==> config.mk <==
export PLATFORM = asap7
export DESIGN_NAME = digit_vote_filter
export DESIGN_NICKNAME = d
export VERILOG_FILES = /design/src/rtl/digit_vote_pkg.sv /design/src/rtl/vote_history.sv /design/src/rtl/digit_vote_filter.sv
export SDC_FILE = /design/constraint.sdc
export NUM_CORES = 1
export LEC_CHECK = 0
export BUFFER_PORTS_ARGS = -buffer_cell BUFx2_ASAP7_75t_R
export CORE_ASPECT_RATIO = 0.9
export CORE_UTILIZATION = 55
export CORNER = WC
export CTS_BUF_LIST = BUFx4_ASAP7_75t_R BUFx8_ASAP7_75t_R
export DETAILED_ROUTE_END_ITERATION = 16
export GPL_TIMING_DRIVEN = 0
export HOLD_SLACK_MARGIN = 12.0
export PLACE_DENSITY = 0.83
export SKIP_LAST_GASP = 1
export SLEW_MARGIN = 10
export SYNTH_ARGS = -nofsm -noshare
export SYNTH_HDL_FRONTEND = slang
export SYNTH_SLANG_ARGS = --single-unit
==> constraint.sdc <==
# times in ps, capacitances in fF
create_clock -name clk -period 895 [get_ports clk]
set_input_delay 179 -clock clk [delete_from_list [all_inputs] [get_ports clk]]
set_output_delay 179 -clock clk [all_outputs]
set_load 1 [all_outputs]
==> src/rtl/digit_vote_pkg.sv <==
// rtl/digit_vote_pkg.sv - shared types and constants for the digit vote filter
//
// Purpose: FSM state encoding, class/width constants, LED bit positions and
//          a digit range helper used by digit_vote_filter and vote_history.
// Ports:   none (package).
package digit_vote_pkg;

    localparam int NUM_CLASSES = 10;
    localparam int DIGIT_W     = 4;
    localparam int CNT_W       = 5;

    localparam int LED_VALID_BIT  = 4;
    localparam int LED_STALE_BIT  = 5;
    localparam int LED_BUSY_BIT   = 6;
    localparam int LED_ENABLE_BIT = 7;

    typedef enum logic [2:0] {
        ST_IDLE,
        ST_INSERT,
        ST_ACCUM,
        ST_SELECT,
        ST_COMMIT
    } state_t;

    function automatic logic is_valid_digit(input logic [DIGIT_W-1:0] d);
        return d < DIGIT_W'(NUM_CLASSES);
    endfunction

endpackage

==> src/rtl/vote_history.sv <==
// rtl/vote_history.sv - shift register of past classification results
//
// Purpose: holds the last HIST_DEPTH digits with a valid bit per slot. A shift
//          pushes a new digit into slot 0 and discards the oldest slot.
// Ports:   clk, rst_n      clock, asynchronous active-low reset
//          clear           invalidate every slot (wins over shift)
//          shift_en        push shift_digit into slot 0
//          shift_digit     digit to push
//          rd_idx          slot index for the read port
//          rd_digit        digit stored at rd_idx
//          rd_valid        slot rd_idx holds a result
module vote_history
    import digit_vote_pkg::*;
#(
    parameter int HIST_DEPTH = 8,
    parameter int IDX_W      = 3
) (
    input  logic               clk,
    input  logic               rst_n,
    input  logic               clear,
    input  logic               shift_en,
    input  logic [DIGIT_W-1:0] shift_digit,
    input  logic [IDX_W-1:0]   rd_idx,
    output logic [DIGIT_W-1:0] rd_digit,
    output logic               rd_valid
);

    logic [DIGIT_W-1:0]    digit_q [HIST_DEPTH];
    logic [DIGIT_W-1:0]    digit_d [HIST_DEPTH];
    logic [HIST_DEPTH-1:0] valid_q;
    logic [HIST_DEPTH-1:0] valid_d;

    always_comb begin
        digit_d = digit_q;
        valid_d = valid_q;
        if (clear) begin
            valid_d = '0;
        end else if (shift_en) begin
            digit_d[0] = shift_digit;
            valid_d[0] = 1'b1;
            for (int i = 1; i < HIST_DEPTH; i++) begin
                digit_d[i] = digit_q[i-1];
                valid_d[i] = valid_q[i-1];
            end
        end
    end

    always_ff @(posedge clk or negedge rst_n) begin
        if (!rst_n) begin
            valid_q <= '0;
            for (int i = 0; i < HIST_DEPTH; i++) begin
                digit_q[i] <= '0;
            end
        end else begin
            valid_q <= valid_d;
            digit_q <= digit_d;
        end
    end

    // Guard the read so a non-power-of-two depth never indexes past the end.
    always_comb begin
        rd_digit = '0;
        rd_valid = 1'b0;
        if (int'(rd_idx) < HIST_DEPTH) begin
            rd_digit = digit_q[rd_idx];
            rd_valid = valid_q[rd_idx];
        end
    end

endmodule

==> src/rtl/digit_vote_filter.sv <==
// rtl/digit_vote_filter.sv - majority vote filter over recent lenet results
//
// Purpose: captures lenet results on rising ready edges, keeps a history of
//          the last HIST_DEPTH digits, and publishes the most frequent digit
//          once it reaches MIN_VOTES. Results go stale after TIMEOUT_CYC idle
//          cycles.
// Ports:   clk, rst_n      clock, asynchronous active-low reset
//          lenet_ready     result ready level (rising edge = new result)
//          lenet_digit     classification, sampled on the rising edge
//          enable          accept new results
//          clear           flush history, pending result and stable output
//          stable_digit    voted digit
//          stable_valid    stable_digit has enough votes and is not stale
//          new_result      pulse when the published digit changes or validates
//          vote_count      vote total of the last winner
//          dropped         pulse when a pending result is overwritten
//          LED             {enable, busy, stale, stable_valid, stable_digit}
module digit_vote_filter
    import digit_vote_pkg::*;
#(
    parameter int HIST_DEPTH  = 8,
    parameter int MIN_VOTES   = 5,
    parameter int TIMEOUT_CYC = 100_000_000
) (
    input  logic               clk,
    input  logic               rst_n,
    input  logic               lenet_ready,
    input  logic [DIGIT_W-1:0] lenet_digit,
    input  logic               enable,
    input  logic               clear,
    output logic [DIGIT_W-1:0] stable_digit,
    output logic               stable_valid,
    output logic               new_result,
    output logic [CNT_W-1:0]   vote_count,
    output logic               dropped,
    output logic [7:0]         LED
);

    localparam int IDX_W = (HIST_DEPTH > 1) ? $clog2(HIST_DEPTH) : 1;
    localparam int TO_W  = $clog2(TIMEOUT_CYC + 1);
    localparam logic [TO_W-1:0] TIMEOUT_V = TO_W'(TIMEOUT_CYC);

    state_t             state_q, state_d;
    logic               ready_prev_q, ready_prev_d;
    logic               pending_q, pending_d;
    logic [DIGIT_W-1:0] pending_digit_q, pending_digit_d;
    logic [IDX_W-1:0]   acc_idx_q, acc_idx_d;
    logic [DIGIT_W-1:0] sel_idx_q, sel_idx_d;
    logic [CNT_W-1:0]   counts_q [NUM_CLASSES];
    logic [CNT_W-1:0]   counts_d [NUM_CLASSES];
    logic [DIGIT_W-1:0] winner_q, winner_d;
    logic [CNT_W-1:0]   win_cnt_q, win_cnt_d;
    logic [DIGIT_W-1:0] stable_digit_q, stable_digit_d;
    logic               stable_valid_q, stable_valid_d;
    logic               new_result_q, new_result_d;
    logic [CNT_W-1:0]   vote_count_q, vote_count_d;
    logic               dropped_q, dropped_d;
    logic               stale_q, stale_d;
    logic [TO_W-1:0]    idle_cnt_q, idle_cnt_d;

    logic               ready_rise;
    logic               accept;
    logic               consume;
    logic [DIGIT_W-1:0] hist_rd_digit;
    logic               hist_rd_valid;

    // An edge coinciding with clear is thrown away along with everything else.
    assign ready_rise = lenet_ready & ~ready_prev_q & enable;
    assign accept     = ready_rise & is_valid_digit(lenet_digit) & ~clear;
    assign consume    = (state_q == ST_INSERT);

    vote_history #(
        .HIST_DEPTH (HIST_DEPTH),
        .IDX_W      (IDX_W)
    ) u_history (
        .clk         (clk),
        .rst_n       (rst_n),
        .clear       (clear),
        .shift_en    (consume),
        .shift_digit (pending_digit_q),
        .rd_idx      (acc_idx_q),
        .rd_digit    (hist_rd_digit),
        .rd_valid    (hist_rd_valid)
    );

    always_comb begin
        state_d         = state_q;
        ready_prev_d    = lenet_ready;
        pending_d       = pending_q;
        pending_digit_d = pending_digit_q;
        acc_idx_d       = acc_idx_q;
        sel_idx_d       = sel_idx_q;
        counts_d        = counts_q;
        winner_d        = winner_q;
        win_cnt_d       = win_cnt_q;
        stable_digit_d  = stable_digit_q;
        stable_valid_d  = stable_valid_q;
        new_result_d    = 1'b0;
        vote_count_d    = vote_count_q;
        dropped_d       = 1'b0;
        stale_d         = stale_q;
        idle_cnt_d      = idle_cnt_q;

        // One-deep pending slot. INSERT empties it in the same cycle, so a
        // result arriving then simply refills it without counting as a drop.
        if (accept) begin
            pending_d       = 1'b1;
            pending_digit_d = lenet_digit;
            if (pending_q && !consume) begin
                dropped_d = 1'b1;
            end
        end else if (consume) begin
            pending_d = 1'b0;
        end

        case (state_q)
            ST_IDLE: begin
                if (pending_q) begin
                    state_d = ST_INSERT;
                end
            end
            ST_INSERT: begin
                for (int i = 0; i < NUM_CLASSES; i++) begin
                    counts_d[i] = '0;
                end
                acc_idx_d = '0;
                state_d   = ST_ACCUM;
            end
            ST_ACCUM: begin
                if (hist_rd_valid && is_valid_digit(hist_rd_digit)) begin
                    counts_d[hist_rd_digit] = counts_q[hist_rd_digit] + 1'b1;
                end
                if (acc_idx_q == IDX_W'(HIST_DEPTH - 1)) begin
                    sel_idx_d = '0;
                    winner_d  = '0;
                    win_cnt_d = '0;
                    state_d   = ST_SELECT;
                end else begin
                    acc_idx_d = acc_idx_q + 1'b1;
                end
            end
            ST_SELECT: begin
                // Strictly greater keeps the lowest digit on a tie.
                if (counts_q[sel_idx_q] > win_cnt_q) begin
                    winner_d  = sel_idx_q;
                    win_cnt_d = counts_q[sel_idx_q];
                end
                if (sel_idx_q == DIGIT_W'(NUM_CLASSES - 1)) begin
                    state_d = ST_COMMIT;
                end else begin
                    sel_idx_d = sel_idx_q + 1'b1;
                end
            end
            ST_COMMIT: begin
                vote_count_d = win_cnt_q;
                if (win_cnt_q >= CNT_W'(MIN_VOTES)) begin
                    stable_valid_d = 1'b1;
                    stable_digit_d = winner_q;
                    new_result_d   = !stable_valid_q || (stable_digit_q != winner_q);
                end else begin
                    stable_valid_d = 1'b0;
                end
                state_d = ST_IDLE;
            end
            default: begin
                state_d = ST_IDLE;
            end
        endcase

        // Idle timer: saturates at the timeout; stale overrides any commit.
        if (accept) begin
            idle_cnt_d = '0;
            stale_d    = 1'b0;
        end else begin
            if (idle_cnt_q != TIMEOUT_V) begin
                idle_cnt_d = idle_cnt_q + 1'b1;
            end
            stale_d = (idle_cnt_d == TIMEOUT_V);
        end
        if (stale_d) begin
            stable_valid_d = 1'b0;
            new_result_d   = 1'b0;
        end

        if (clear) begin
            state_d        = ST_IDLE;
            pending_d      = 1'b0;
            dropped_d      = 1'b0;
            for (int i = 0; i < NUM_CLASSES; i++) begin
                counts_d[i] = '0;
            end
            stable_valid_d = 1'b0;
            new_result_d   = 1'b0;
            stale_d        = 1'b0;
            idle_cnt_d     = '0;
        end
    end

    always_ff @(posedge clk or negedge rst_n) begin
        if (!rst_n) begin
            state_q         <= ST_IDLE;
            // Starts high so a ready level held through reset is not an edge.
            ready_prev_q    <= 1'b1;
            pending_q       <= 1'b0;
            pending_digit_q <= '0;
            acc_idx_q       <= '0;
            sel_idx_q       <= '0;
            for (int i = 0; i < NUM_CLASSES; i++) begin
                counts_q[i] <= '0;
            end
            winner_q        <= '0;
            win_cnt_q       <= '0;
            stable_digit_q  <= '0;
            stable_valid_q  <= 1'b0;
            new_result_q    <= 1'b0;
            vote_count_q    <= '0;
            dropped_q       <= 1'b0;
            stale_q         <= 1'b0;
            idle_cnt_q      <= '0;
        end else begin
            state_q         <= state_d;
            ready_prev_q    <= ready_prev_d;
            pending_q       <= pending_d;
            pending_digit_q <= pending_digit_d;
            acc_idx_q       <= acc_idx_d;
            sel_idx_q       <= sel_idx_d;
            counts_q        <= counts_d;
            winner_q        <= winner_d;
            win_cnt_q       <= win_cnt_d;
            stable_digit_q  <= stable_digit_d;
            stable_valid_q  <= stable_valid_d;
            new_result_q    <= new_result_d;
            vote_count_q    <= vote_count_d;
            dropped_q       <= dropped_d;
            stale_q         <= stale_d;
            idle_cnt_q      <= idle_cnt_d;
        end
    end

    assign stable_digit = stable_digit_q;
    assign stable_valid = stable_valid_q;
    assign new_result   = new_result_q;
    assign vote_count   = vote_count_q;
    assign dropped      = dropped_q;

    always_comb begin
        LED                 = '0;
        LED[DIGIT_W-1:0]    = stable_digit_q;
        LED[LED_VALID_BIT]  = stable_valid_q;
        LED[LED_STALE_BIT]  = stale_q;
        LED[LED_BUSY_BIT]   = (state_q != ST_IDLE);
        LED[LED_ENABLE_BIT] = enable;
    end

endmodule

==> impl_metrics.toml, run 1 <==
[final_layout]
register_area_um2 = 58.8
drive_gt1_share_pct = 27.1
multi_input_area_um2 = 67.0
finalNetCount = 1159
area_growth_pct = 14.4
finalNonFillerCells = 1271
num_antenna_cells = 0
n_fill_cell = 1173

[place]
io_buffers = 28
place_inst = 1239
post-dp-hpwl_um = 2090
place_congestion = 0.623

[die]
die_h_um = 16.8
rows = 54
core_um2 = 239
die-area_um2 = 311
start_util_pct = 56.1
io_pins = 29
die_w_um = 18.5

[worst_setup_path]
cp_max_fo = 10
r2r_start = "acc_idx_q[0]"
crit_path_end_kind = "flop"
cp_data_arrival_time_ps = 928
crit_required_ps = 1005
critPathLaunchType = "flop"
startpoint = "acc_idx_q[0]"
worstSetupPathType = "flop to flop"

[pwr]
ir_worst_vdd_v = 0.00267
powerDensity_mw_per_mm2 = 4200
p_leak_nw = 1570

[sta]
period_minus_slack_ps = 818
setup-tns-final_ps = 0
maxSlewViolCount = 0
finalClockSkew_ps = 10.7
setup_viol = 0
worstMarginPinSlew_ps = 153
relSlewSlack_pct = 52.2
hold_viol_final = 0
rsz0062_at_grt = "no"
period_share_pct = 91.3
max_freq_mhz = 1220

[yosys]
ys_seq_area_share_pct = 43.7
syn_area_um2 = 134
synth_area_per_cell_um2 = 0.142
synth_largest_area_cell = "DFFASRHQNx1"
yosysWarnings = 1
syn_inst = 947
synth.area.top_cells = "DFFASRHQNx1 (44%), NAND2x1 (5.3%), AND3x1 (4.4%)"
async_reset_ff_share_pct = 100
ys_seq_elements = 155
ys.flop_type = "DFFASRHQNx1"
synth_top_area_share_pct = 43.7
yosysUniqueCellTypes = 41

[clock_tree]
clock_sinks = 155
cts_max_path_buffers = 2
cts_htree_levels = 4
cts_made_buffers = 17
clk_pin_slew_ps = 34
cts_tree = "done"
clock_latency_ps = 121
postCtsSetupBuffers = 0
cts_root_buf = "BUFx4"
hold_buffers = 0
cts_resized = 0

[route]
drt_wl_total_um = 2840
first_pass_iters = 5
drt_iter0_drc = 313
avgViaCountPerCell = 7.82
detail_route.wl_per_cell_um = 2.23
route.detailed.drc = 0
vias = 9944
final_antenna_net_count = 0

[worst_hold_path]
min_from = "lenet_ready"
hp-class = "input port to flop"

[grt]
grt_pass1_vias = 8812
grt_pass1_wl_um = 4510
gr-total-overflow = 0
grt_max_degree = 68
grt_usage_pct = 11.1

[run_status]
status = "finished clean"

[job]
maxCapViolations = 0
## final timing paths
| check | endpoint | slack, ps | cells after the start |
|---|---|---|---|
| worst max-delay path | counts_q[4] | 77 | 12 |
| max in group asynchronous | ready_prev_q | 650 | 2 |
| worst max register to register | counts_q[4] | 77 | 12 |
| worst min-delay path | ready_prev_q | 57 | 1 |
| worst min register to register | u_history.valid_q[2] | 82 | 1 |
| min in group asynchronous | vote_count[0] | 58 | 1 |
## layout make-up
type,instances,share of cell area [%]
Multi-Input combinational cell,644,43.6
Sequential cell,155,38.2
Tie cell,155,4.41
Buffer,71,3.39
Clock inverter,15,2.27
Inverter,76,2.16
Tap cell,108,2.05
Timing Repair Buffer,30,1.96
Clock buffer,17,1.89
## layer usage
layer / wire (um) / global-route usage, % / share of wire [%] / vias to the layer above
M1: - / - / - / 3574
M2: 1010 / 27.4 / 36 / 5547
M3: 1440 / 22.6 / 51 / 771
M4: 342 / 2.44 / 12 / 50
M5: 39 / 1.72 / 1.4 / 2
M6: 1 / 0 / 0.035 / 0
M7: 0 / 0 / 0 / -
## cells by family after synthesis
family / synth area share [%]
xor+xnor: 2.28
other cells: 0.0326
buf+inv: 6.35
compound gates: 22.8
simple gates: 24.8
flops: 43.7
## stage by stage
step	power (mW)	setup slack, ps	util [%]	cell area, um^2	hold WS [ps]
floorplan	0.450	129	-	141	79.8
global placement	0.501	88.5	61.1	146	82.9
detailed placement	0.505	92.1	61.5	147	84.2
CTS	0.640	85.4	64.2	154	56.2
global route	0.666	60.8	64.2	154	50.2
finish	0.646	77.5	64.2	154	56.8
## cell usage in the layout (no fill, tap or decap), types with 3 or more instances in the layout
cell type and instances:
AND4x1 6, AO21x1 36, DFFASRHQNx1 155, OAI22x1 33, OA211x2 40, OR5x1 7
NAND2x1 82, OR4x1 6, INVx4 3, XNOR2x2 10, CKINVDCx8 3, AND3x1 68
INVx1 76, OA22x2 6, CKINVDCx6p67 3, BUFx8 17, AOI21x1 41, BUFx2 96
OR3x1 68, TIEHIx1 155, OA21x2 34, NOR2x1 48, OAI21x1 17, OR2x2 33
NAND3x1 5, AO211x2 3, AO32x1 21, AND2x2 39, AO22x1 12, AND5x1 5
XOR2x2 8
## sequential cells by signal, summed over array words and instances (netlist names), 5 cells and up
signal and flops:
u_history.valid_q 8, u_history.digit_q 32, idle_cnt_q 27, counts_q 50
vote_count 5, win_cnt_q 5
## critical path, cell delays in order (launching register included)
cell         delay [ps]
DFFASRHQNx1         112
INVx1                65
BUFx2                71
NAND2x1              19
AO33x2               78
NOR2x1               72
NAND2x1              85
OA33x2               82
AND3x1               40
OR3x1                47
BUFx2                48
AO32x1               55
BUFx2                31
## cells in the mapped netlist (2+ instances only)
library cell and n:
XNOR2x2 10, AOI22x1 2, XOR2x2 8, OAI21x1 17, BUFx3 2, AO221x1 2, OA21x2 34, OR2x2 33
AND4x1 6, DFFASRHQNx1 155, NOR2x1 48, OAI22x1 33, AND3x1 68, OA211x2 40, NAND3x1 5, AO32x1 21
OR4x1 6, AO211x2 3, NAND2x1 82, OA221x2 2, INVx1 76, AO22x1 12, BUFx2 69, OR5x1 7
OA22x2 6, AOI21x1 41, AO21x1 36, OR3x1 68, AND2x2 39, AND5x1 5
## power breakdown
| group | internal, mW | switching [mW] |
|---|---|---|
| combinational | 0.139 | 0.201 |
| clock | 0.0608 | 0.0759 |
| sequential | 0.143 | 0.0248 |
| total | 0.343 | 0.301 |
Note: power is estimated with default switching activity, not from simulation.
==> run 2: changes to the inputs <==
--- a/config.mk
+++ b/config.mk
@@ -5,11 +5,13 @@
 export SDC_FILE = /design/constraint.sdc
 export NUM_CORES = 1
 export LEC_CHECK = 0
+export ABC_AREA = 1
 export BUFFER_PORTS_ARGS = -buffer_cell BUFx2_ASAP7_75t_R
 export CORE_ASPECT_RATIO = 0.9
 export CORE_UTILIZATION = 55
 export CORNER = WC
 export CTS_BUF_LIST = BUFx4_ASAP7_75t_R BUFx8_ASAP7_75t_R
+export CTS_CLUSTER_DIAMETER = 30
 export DETAILED_ROUTE_END_ITERATION = 16
 export GPL_TIMING_DRIVEN = 0
 export HOLD_SLACK_MARGIN = 12.0
==> impl_metrics.toml, run 2 <==
[final_layout]
final_common_cell = "INVx1"
largest_reg_flops = 50
area_growth_pct = 12.8
layout_common_cells = "INVx1 (182), DFFASRHQNx1 (155), TIEHIx1 (155), NOR2x1 (119), NAND2x1 (100)"
top_register = "counts_q"
num_antenna_cells = 0
finalNetCount = 1306
largest_registers = "counts_q x50, u_history.digit_q x32, idle_cnt_q x27"
drive_gt1_share_pct = 17.7

[die]
die-area_um2 = 334
core_um2 = 259
io_pins = 29
rows = 56
die_w_um = 19.1
die_h_um = 17.4
start_util_pct = 56.2

[route]
wl_m3_um = 1440
first_pass_iters = 4
drt_wl_total_um = 2870
final_antenna_net_count = 0
detail_route.wl_per_cell_um = 2.02
vias = 10100
avgViaCountPerCell = 7.12
wl_m2_um = 1060
drt_iter0_drc = 344
route.m4.wl_um = 335
route.detailed.drc = 0

[grt]
gr-total-overflow = 0
grt_usage_pct = 10.8
grt_pass1_vias = 9171
grt_max_degree = 67
grt_pass1_wl_um = 4610

[worst_hold_path]
hp-class = "input port to asynchronous set/reset pin"

[clock_tree]
clock_latency_ps = 123
postCtsSetupBuffers = 0
clk_pin_slew_ps = 32
cts_resized = 0
clock_sinks = 155
cts_htree_levels = 4
cts_root_buf = "BUFx4"
cts_tree = "done"
cts_made_buffers = 17
hold_buffers = 0
cts_max_path_buffers = 2

[pwr]
p_leak_nw = 1610
power_frac_seq_pct = 25.5
ir_worst_vdd_v = 0.00161
p_comb_share_pct = 55.0
powerDensity_mw_per_mm2 = 4030
internal_power_uw = 330
switchingPower_uw = 330
clock_power_share_pct = 19.5
switching_share_pct = 49.9
finalPower_uw = 662

[worst_setup_path]
cp_data_arrival_time_ps = 809
reg2regPathDepth = 14
cp_max_fo = 10
r2r_end = "counts_q[38]"
crit_required_ps = 978
critPathLaunchType = "flop"
crit_path_end_kind = "flop"
r2r_setup_slack_ps = 168
worstSetupPathType = "flop to flop"
r2r_start = "acc_idx_q[0]"

[yosys]
syn_area_um2 = 146
synth_most_common_cell = "INVx1"
ys_seq_area_share_pct = 40.4
netlist_top_cells_count = "INVx1 (182), DFFASRHQNx1 (155), NOR2x1 (119)"
ys.flop_type = "DFFASRHQNx1"
async_reset_ff_share_pct = 100
synth_largest_area_cell = "DFFASRHQNx1"
syn_inst = 1094
synth_top_area_share_pct = 40.4
synth_area_per_cell_um2 = 0.133
yosysWarnings = 1
yosysUniqueCellTypes = 40
synth.area.top_cells = "DFFASRHQNx1 (40%), NOR2x1 (7.2%), OAI21x1 (6.8%)"
ys_seq_elements = 155

[sta]
period_share_pct = 81.2
setup_viol = 0
finalClockSkew_ps = 10.3
period_minus_slack_ps = 727
relSlewSlack_pct = 50.8
rsz0062_at_grt = "no"
hold_viol_final = 0
maxSlewViolCount = 0
setup-tns-final_ps = 0
worstMarginPinSlew_ps = 157
max_freq_mhz = 1380

[place]
post-dp-hpwl_um = 2180
io_buffers = 28
place_congestion = 0.617

[job]
maxCapViolations = 0

[run_status]
status = "finished clean"
==> run 2: changes by cell type after synthesis, moves of 36 or more <==
cell     previous run  this run
OAI21x1            17        85
NOR2x1             48       119
AO21x1             36        93
OR3x1              68         5
INVx1              76       182
OA211x2            40         4
==> run 2: final cells by class <==
cell class	count	area, um^2
inverter	187	8.40
fill	1353	94.7
clock inverter	15	2.68
tie	155	6.78
tap	112	3.27
timing repair buffer	30	3.02
clock buffer	17	2.90
buffer	51	4.58
multi-input combinational	700	73.8
sequential	155	58.8
==> run 2: how the worst max path moves through the flow <==
stage	depth (start not counted)	slack (ps)	startpoint	end
after floorplan	14	255	acc_idx_q[0]	counts_q[33]
after detailed placement	14	186	acc_idx_q[0]	counts_q[33]
after global routing	14	151	acc_idx_q[0]	counts_q[38]
after CTS	14	180	acc_idx_q[0]	counts_q[38]
final	14	168	acc_idx_q[0]	counts_q[38]
after global placement	1	83	rst_n	ready_prev_q
==> run 2: power groups by stage <==
stage               Combinational, mW  Sequential (mW)  Clock [mW]
floorplan                       0.311            0.168           0
finish                          0.364            0.169       0.129
global placement                0.356            0.171           0
global route                    0.378            0.170       0.135
CTS                             0.361            0.168       0.130
detailed placement              0.360            0.171           0
==> run 2: critical path, stage by stage, from the launching register on <==
cell,delay (ps)
DFFASRHQNx1,105
BUFx12f,43
BUFx3,50
NAND2x1,39
OAI22x1,27
OAI21x1,29
NAND2x2,36
BUFx6f,49
NAND2x1,51
OAI22x1,33
OAI21x1,34
NAND2x1,28
NOR2x2,27
XNOR2x2,90
OAI22x1,33
==> run 2: kinds of logic (layout without fill, tap and decap cells) <==
kind of cell	after synthesis	after routing	share of synthesized area (%)
simple gates	367	367	24.6
compound gates	311	311	23.6
buf+inv	238	300	8.91
flops	155	155	40.4
xor+xnor	22	22	2.42
other cells	1	155	0.0300
==> run 2: per-layer routing <==
metal	track usage (%)	vias up	share of wire, %
M7	0	-	0
M6	0	0	0.070
M5	1.49	4	1.2
M4	2.80	55	12
M3	22.1	689	50
M2	26.2	5577	37
M1	-	3796	-
==> run 2: stage by stage <==
step / utilization [%] / worst slack [ps] / std cells / instance area [um^2] / hold slack, ps
3_3_place_gp: 60.9 / 83.1 / 1388 / 158 / 83.8
6_report: 63.4 / 168 / 1422 / 164 / 56.3
5_1_grt: 63.4 / 151 / 1422 / 164 / 49.0
3_5_place_dp: 61.3 / 186 / 1390 / 159 / 84.5
2_1_floorplan: - / 255 / 1248 / 152 / 81.3
4_1_cts: 63.4 / 180 / 1422 / 164 / 55.6
==> run 3: changes to the inputs <==
--- a/config.mk
+++ b/config.mk
@@ -15,7 +15,7 @@
 export DETAILED_ROUTE_END_ITERATION = 16
 export GPL_TIMING_DRIVEN = 0
 export HOLD_SLACK_MARGIN = 12.0
-export PLACE_DENSITY = 0.83
+export PLACE_DENSITY = 0.86
 export SKIP_LAST_GASP = 1
 export SLEW_MARGIN = 10
 export SYNTH_ARGS = -nofsm -noshare
==> constraint.sdc (replaced) <==
# times in ps, capacitances in fF
create_clock -name clk -period 610 [get_ports clk]
set_input_delay 122 -clock clk [delete_from_list [all_inputs] [get_ports clk]]
set_output_delay 122 -clock clk [all_outputs]
set_load 1 [all_outputs]
==> impl_metrics.toml, run 3 (synthesis results as in run 2) <==
[run_status]
status = "complete, but fails checks"
violations = "setup timing"

[pwr]
finalPower_mw = 1.10
ir_worst_vdd_v = 0.00241
p_leak_nw = 1850
powerDensity_mw_per_mm2 = 6330

[place]
place_inst = 1390
place_ws_ps = -94.0
place_congestion = 0.610
io_buffers = 28
post-dp-hpwl_um = 2170
dpl_cell_area_um2 = 159

[sta]
relSlewSlack_pct = 50.0
period_minus_slack_ps = 679
rsz0062_at_grt = "yes"
hold_slack_ps = 28.2
maxSlewViolCount = 0
setup_viol = 46
period_share_pct = 111
finalClockSkew_ps = 10.2
setup-tns-final_ps = -2373
finalWorstSetupSlack_ps = -68.9
worstMarginPinSlew_ps = 160
hold_viol_final = 0
max_freq_mhz = 1470

[final_layout]
top_register = "counts_q"
n_fill_cell = 1149
finalNetCount = 1395
largest_reg_flops = 50
drive_gt1_share_pct = 25.5
num_antenna_cells = 0
final_cell_area_um2 = 174
layout_common_cells = "INVx1 (173), DFFASRHQNx1 (155), TIEHIx1 (155), NOR2x1 (110), BUFx2 (108)"
largest_registers = "counts_q x50, u_history.digit_q x32, idle_cnt_q x27"
final_common_cell = "INVx1"
finalNonFillerCells = 1510
area_growth_pct = 19.6
final_util_pct = 67.3

[route]
wl_m3_um = 1680
wl_m2_um = 1070
drt_wl_total_um = 3260
drt_iter0_drc = 249
vias = 10900
detail_route.wl_per_cell_um = 2.16
route.m4.wl_um = 446
final_antenna_net_count = 0
route.detailed.drc = 0
first_pass_iters = 4
avgViaCountPerCell = 7.21

[grt]
use_m3_pct = 24.6
grt_pass1_vias = 9720
gr-total-overflow = 0
grt_util_m4_pct = 2.66
grt-busiest-layer = "M2"
grt_max_degree = 68
grt_pass1_wl_um = 5000
grt_usage_pct = 11.7
globalRoutem2Util_pct = 27.7

[worst_setup_path]
r2r_setup_slack_ps = -69
crit_required_ps = 692
crit_path_end_kind = "flop"
cp_max_fo = 7
critPathLaunchType = "flop"
cp_data_arrival_time_ps = 760
worstSetupPathType = "flop to flop"

[die]
start_util_pct = 56.2
die-area_um2 = 334
io_pins = 29
die_h_um = 17.4
die_w_um = 19.1
core_um2 = 259
rows = 56

[clock_tree]
clock_latency_ps = 121
cts_max_path_buffers = 2
cts_root_buf = "BUFx4"
cts_htree_levels = 4
clk_pin_slew_ps = 27
clock_sinks = 155
cts_tree = "done"
cts_made_buffers = 17

[worst_hold_path]
hp-class = "input port to asynchronous set/reset pin"

[job]
maxCapViolations = 0
==> run 3: area by class of cell <==
class / instances / area (um^2) / share of cell area (%)
tie cells: 155 / 6.78 / 3.89
clock buffers: 18 / 3.00 / 1.72
plain buffers: 51 / 4.99 / 2.86
flip-flops and latches: 155 / 58.8 / 33.7
clock inverters: 13 / 1.39 / 0.795
multi-input cells: 704 / 76.3 / 43.8
well taps: 112 / 3.27 / 1.88
inverters: 187 / 8.65 / 4.97
repair buffers: 115 / 11.1 / 6.35
==> run 3: timing repair <==
item                                   in CTS  in global routing
gates cloned                                8                  0
pin swaps                                  30                 40
setup endpoints to repair                  62                 61
hold buffers                                2                  0
setup buffers                              63                 17
endpoints found under the hold margin      13                  0
gates resized for setup                    62                 32
==> run 3: path summary, 6_finish.rpt <==
path / endpoint / start / depth (start not counted)
worst min register to register: u_history.digit_q[28] / pending_digit_q[0] / 1
worst max-delay path: counts_q[38] / acc_idx_q[0] / 16
worst max register to register: counts_q[38] / acc_idx_q[0] / 16
max in group asynchronous: u_history.digit_q[16] / rst_n / 4
worst min-delay path: counts_q[30] / rst_n / 2
min in group clk: ready_prev_q / lenet_ready / 2
==> run 3: power by group <==
part | leakage, nW | internal [mW] | switching, mW
clock network | 75.1 | 0.0832 | 0.0927
registers | 300 | 0.219 | 0.0293
logic | 1480 | 0.272 | 0.404
total | 1850 | 0.574 | 0.526
==> run 3: metal layers <==
metal | share of wire (%) | vias to the layer above
M1 | - | 3972
M2 | 33 | 5941
M3 | 52 | 908
M4 | 14 | 67
M5 | 2.0 | 0
M6 | 0 | 0
M7 | 0 | -
==> run 3: worst max-delay path, stage by stage (launching register included) <==
cell         delay, ps
DFFASRHQNx1         94
BUFx12              54
INVx8               18
BUFx12f             29
NAND2x2             13
AOI21x1             26
INVx1               25
AOI21x1             38
BUFx6f              40
NOR2x2              26
NAND2x2             32
OAI22x1             26
OAI21x1             34
NAND2x1             30
NOR2x2              39
XNOR2x2             82
OAI22x1             27
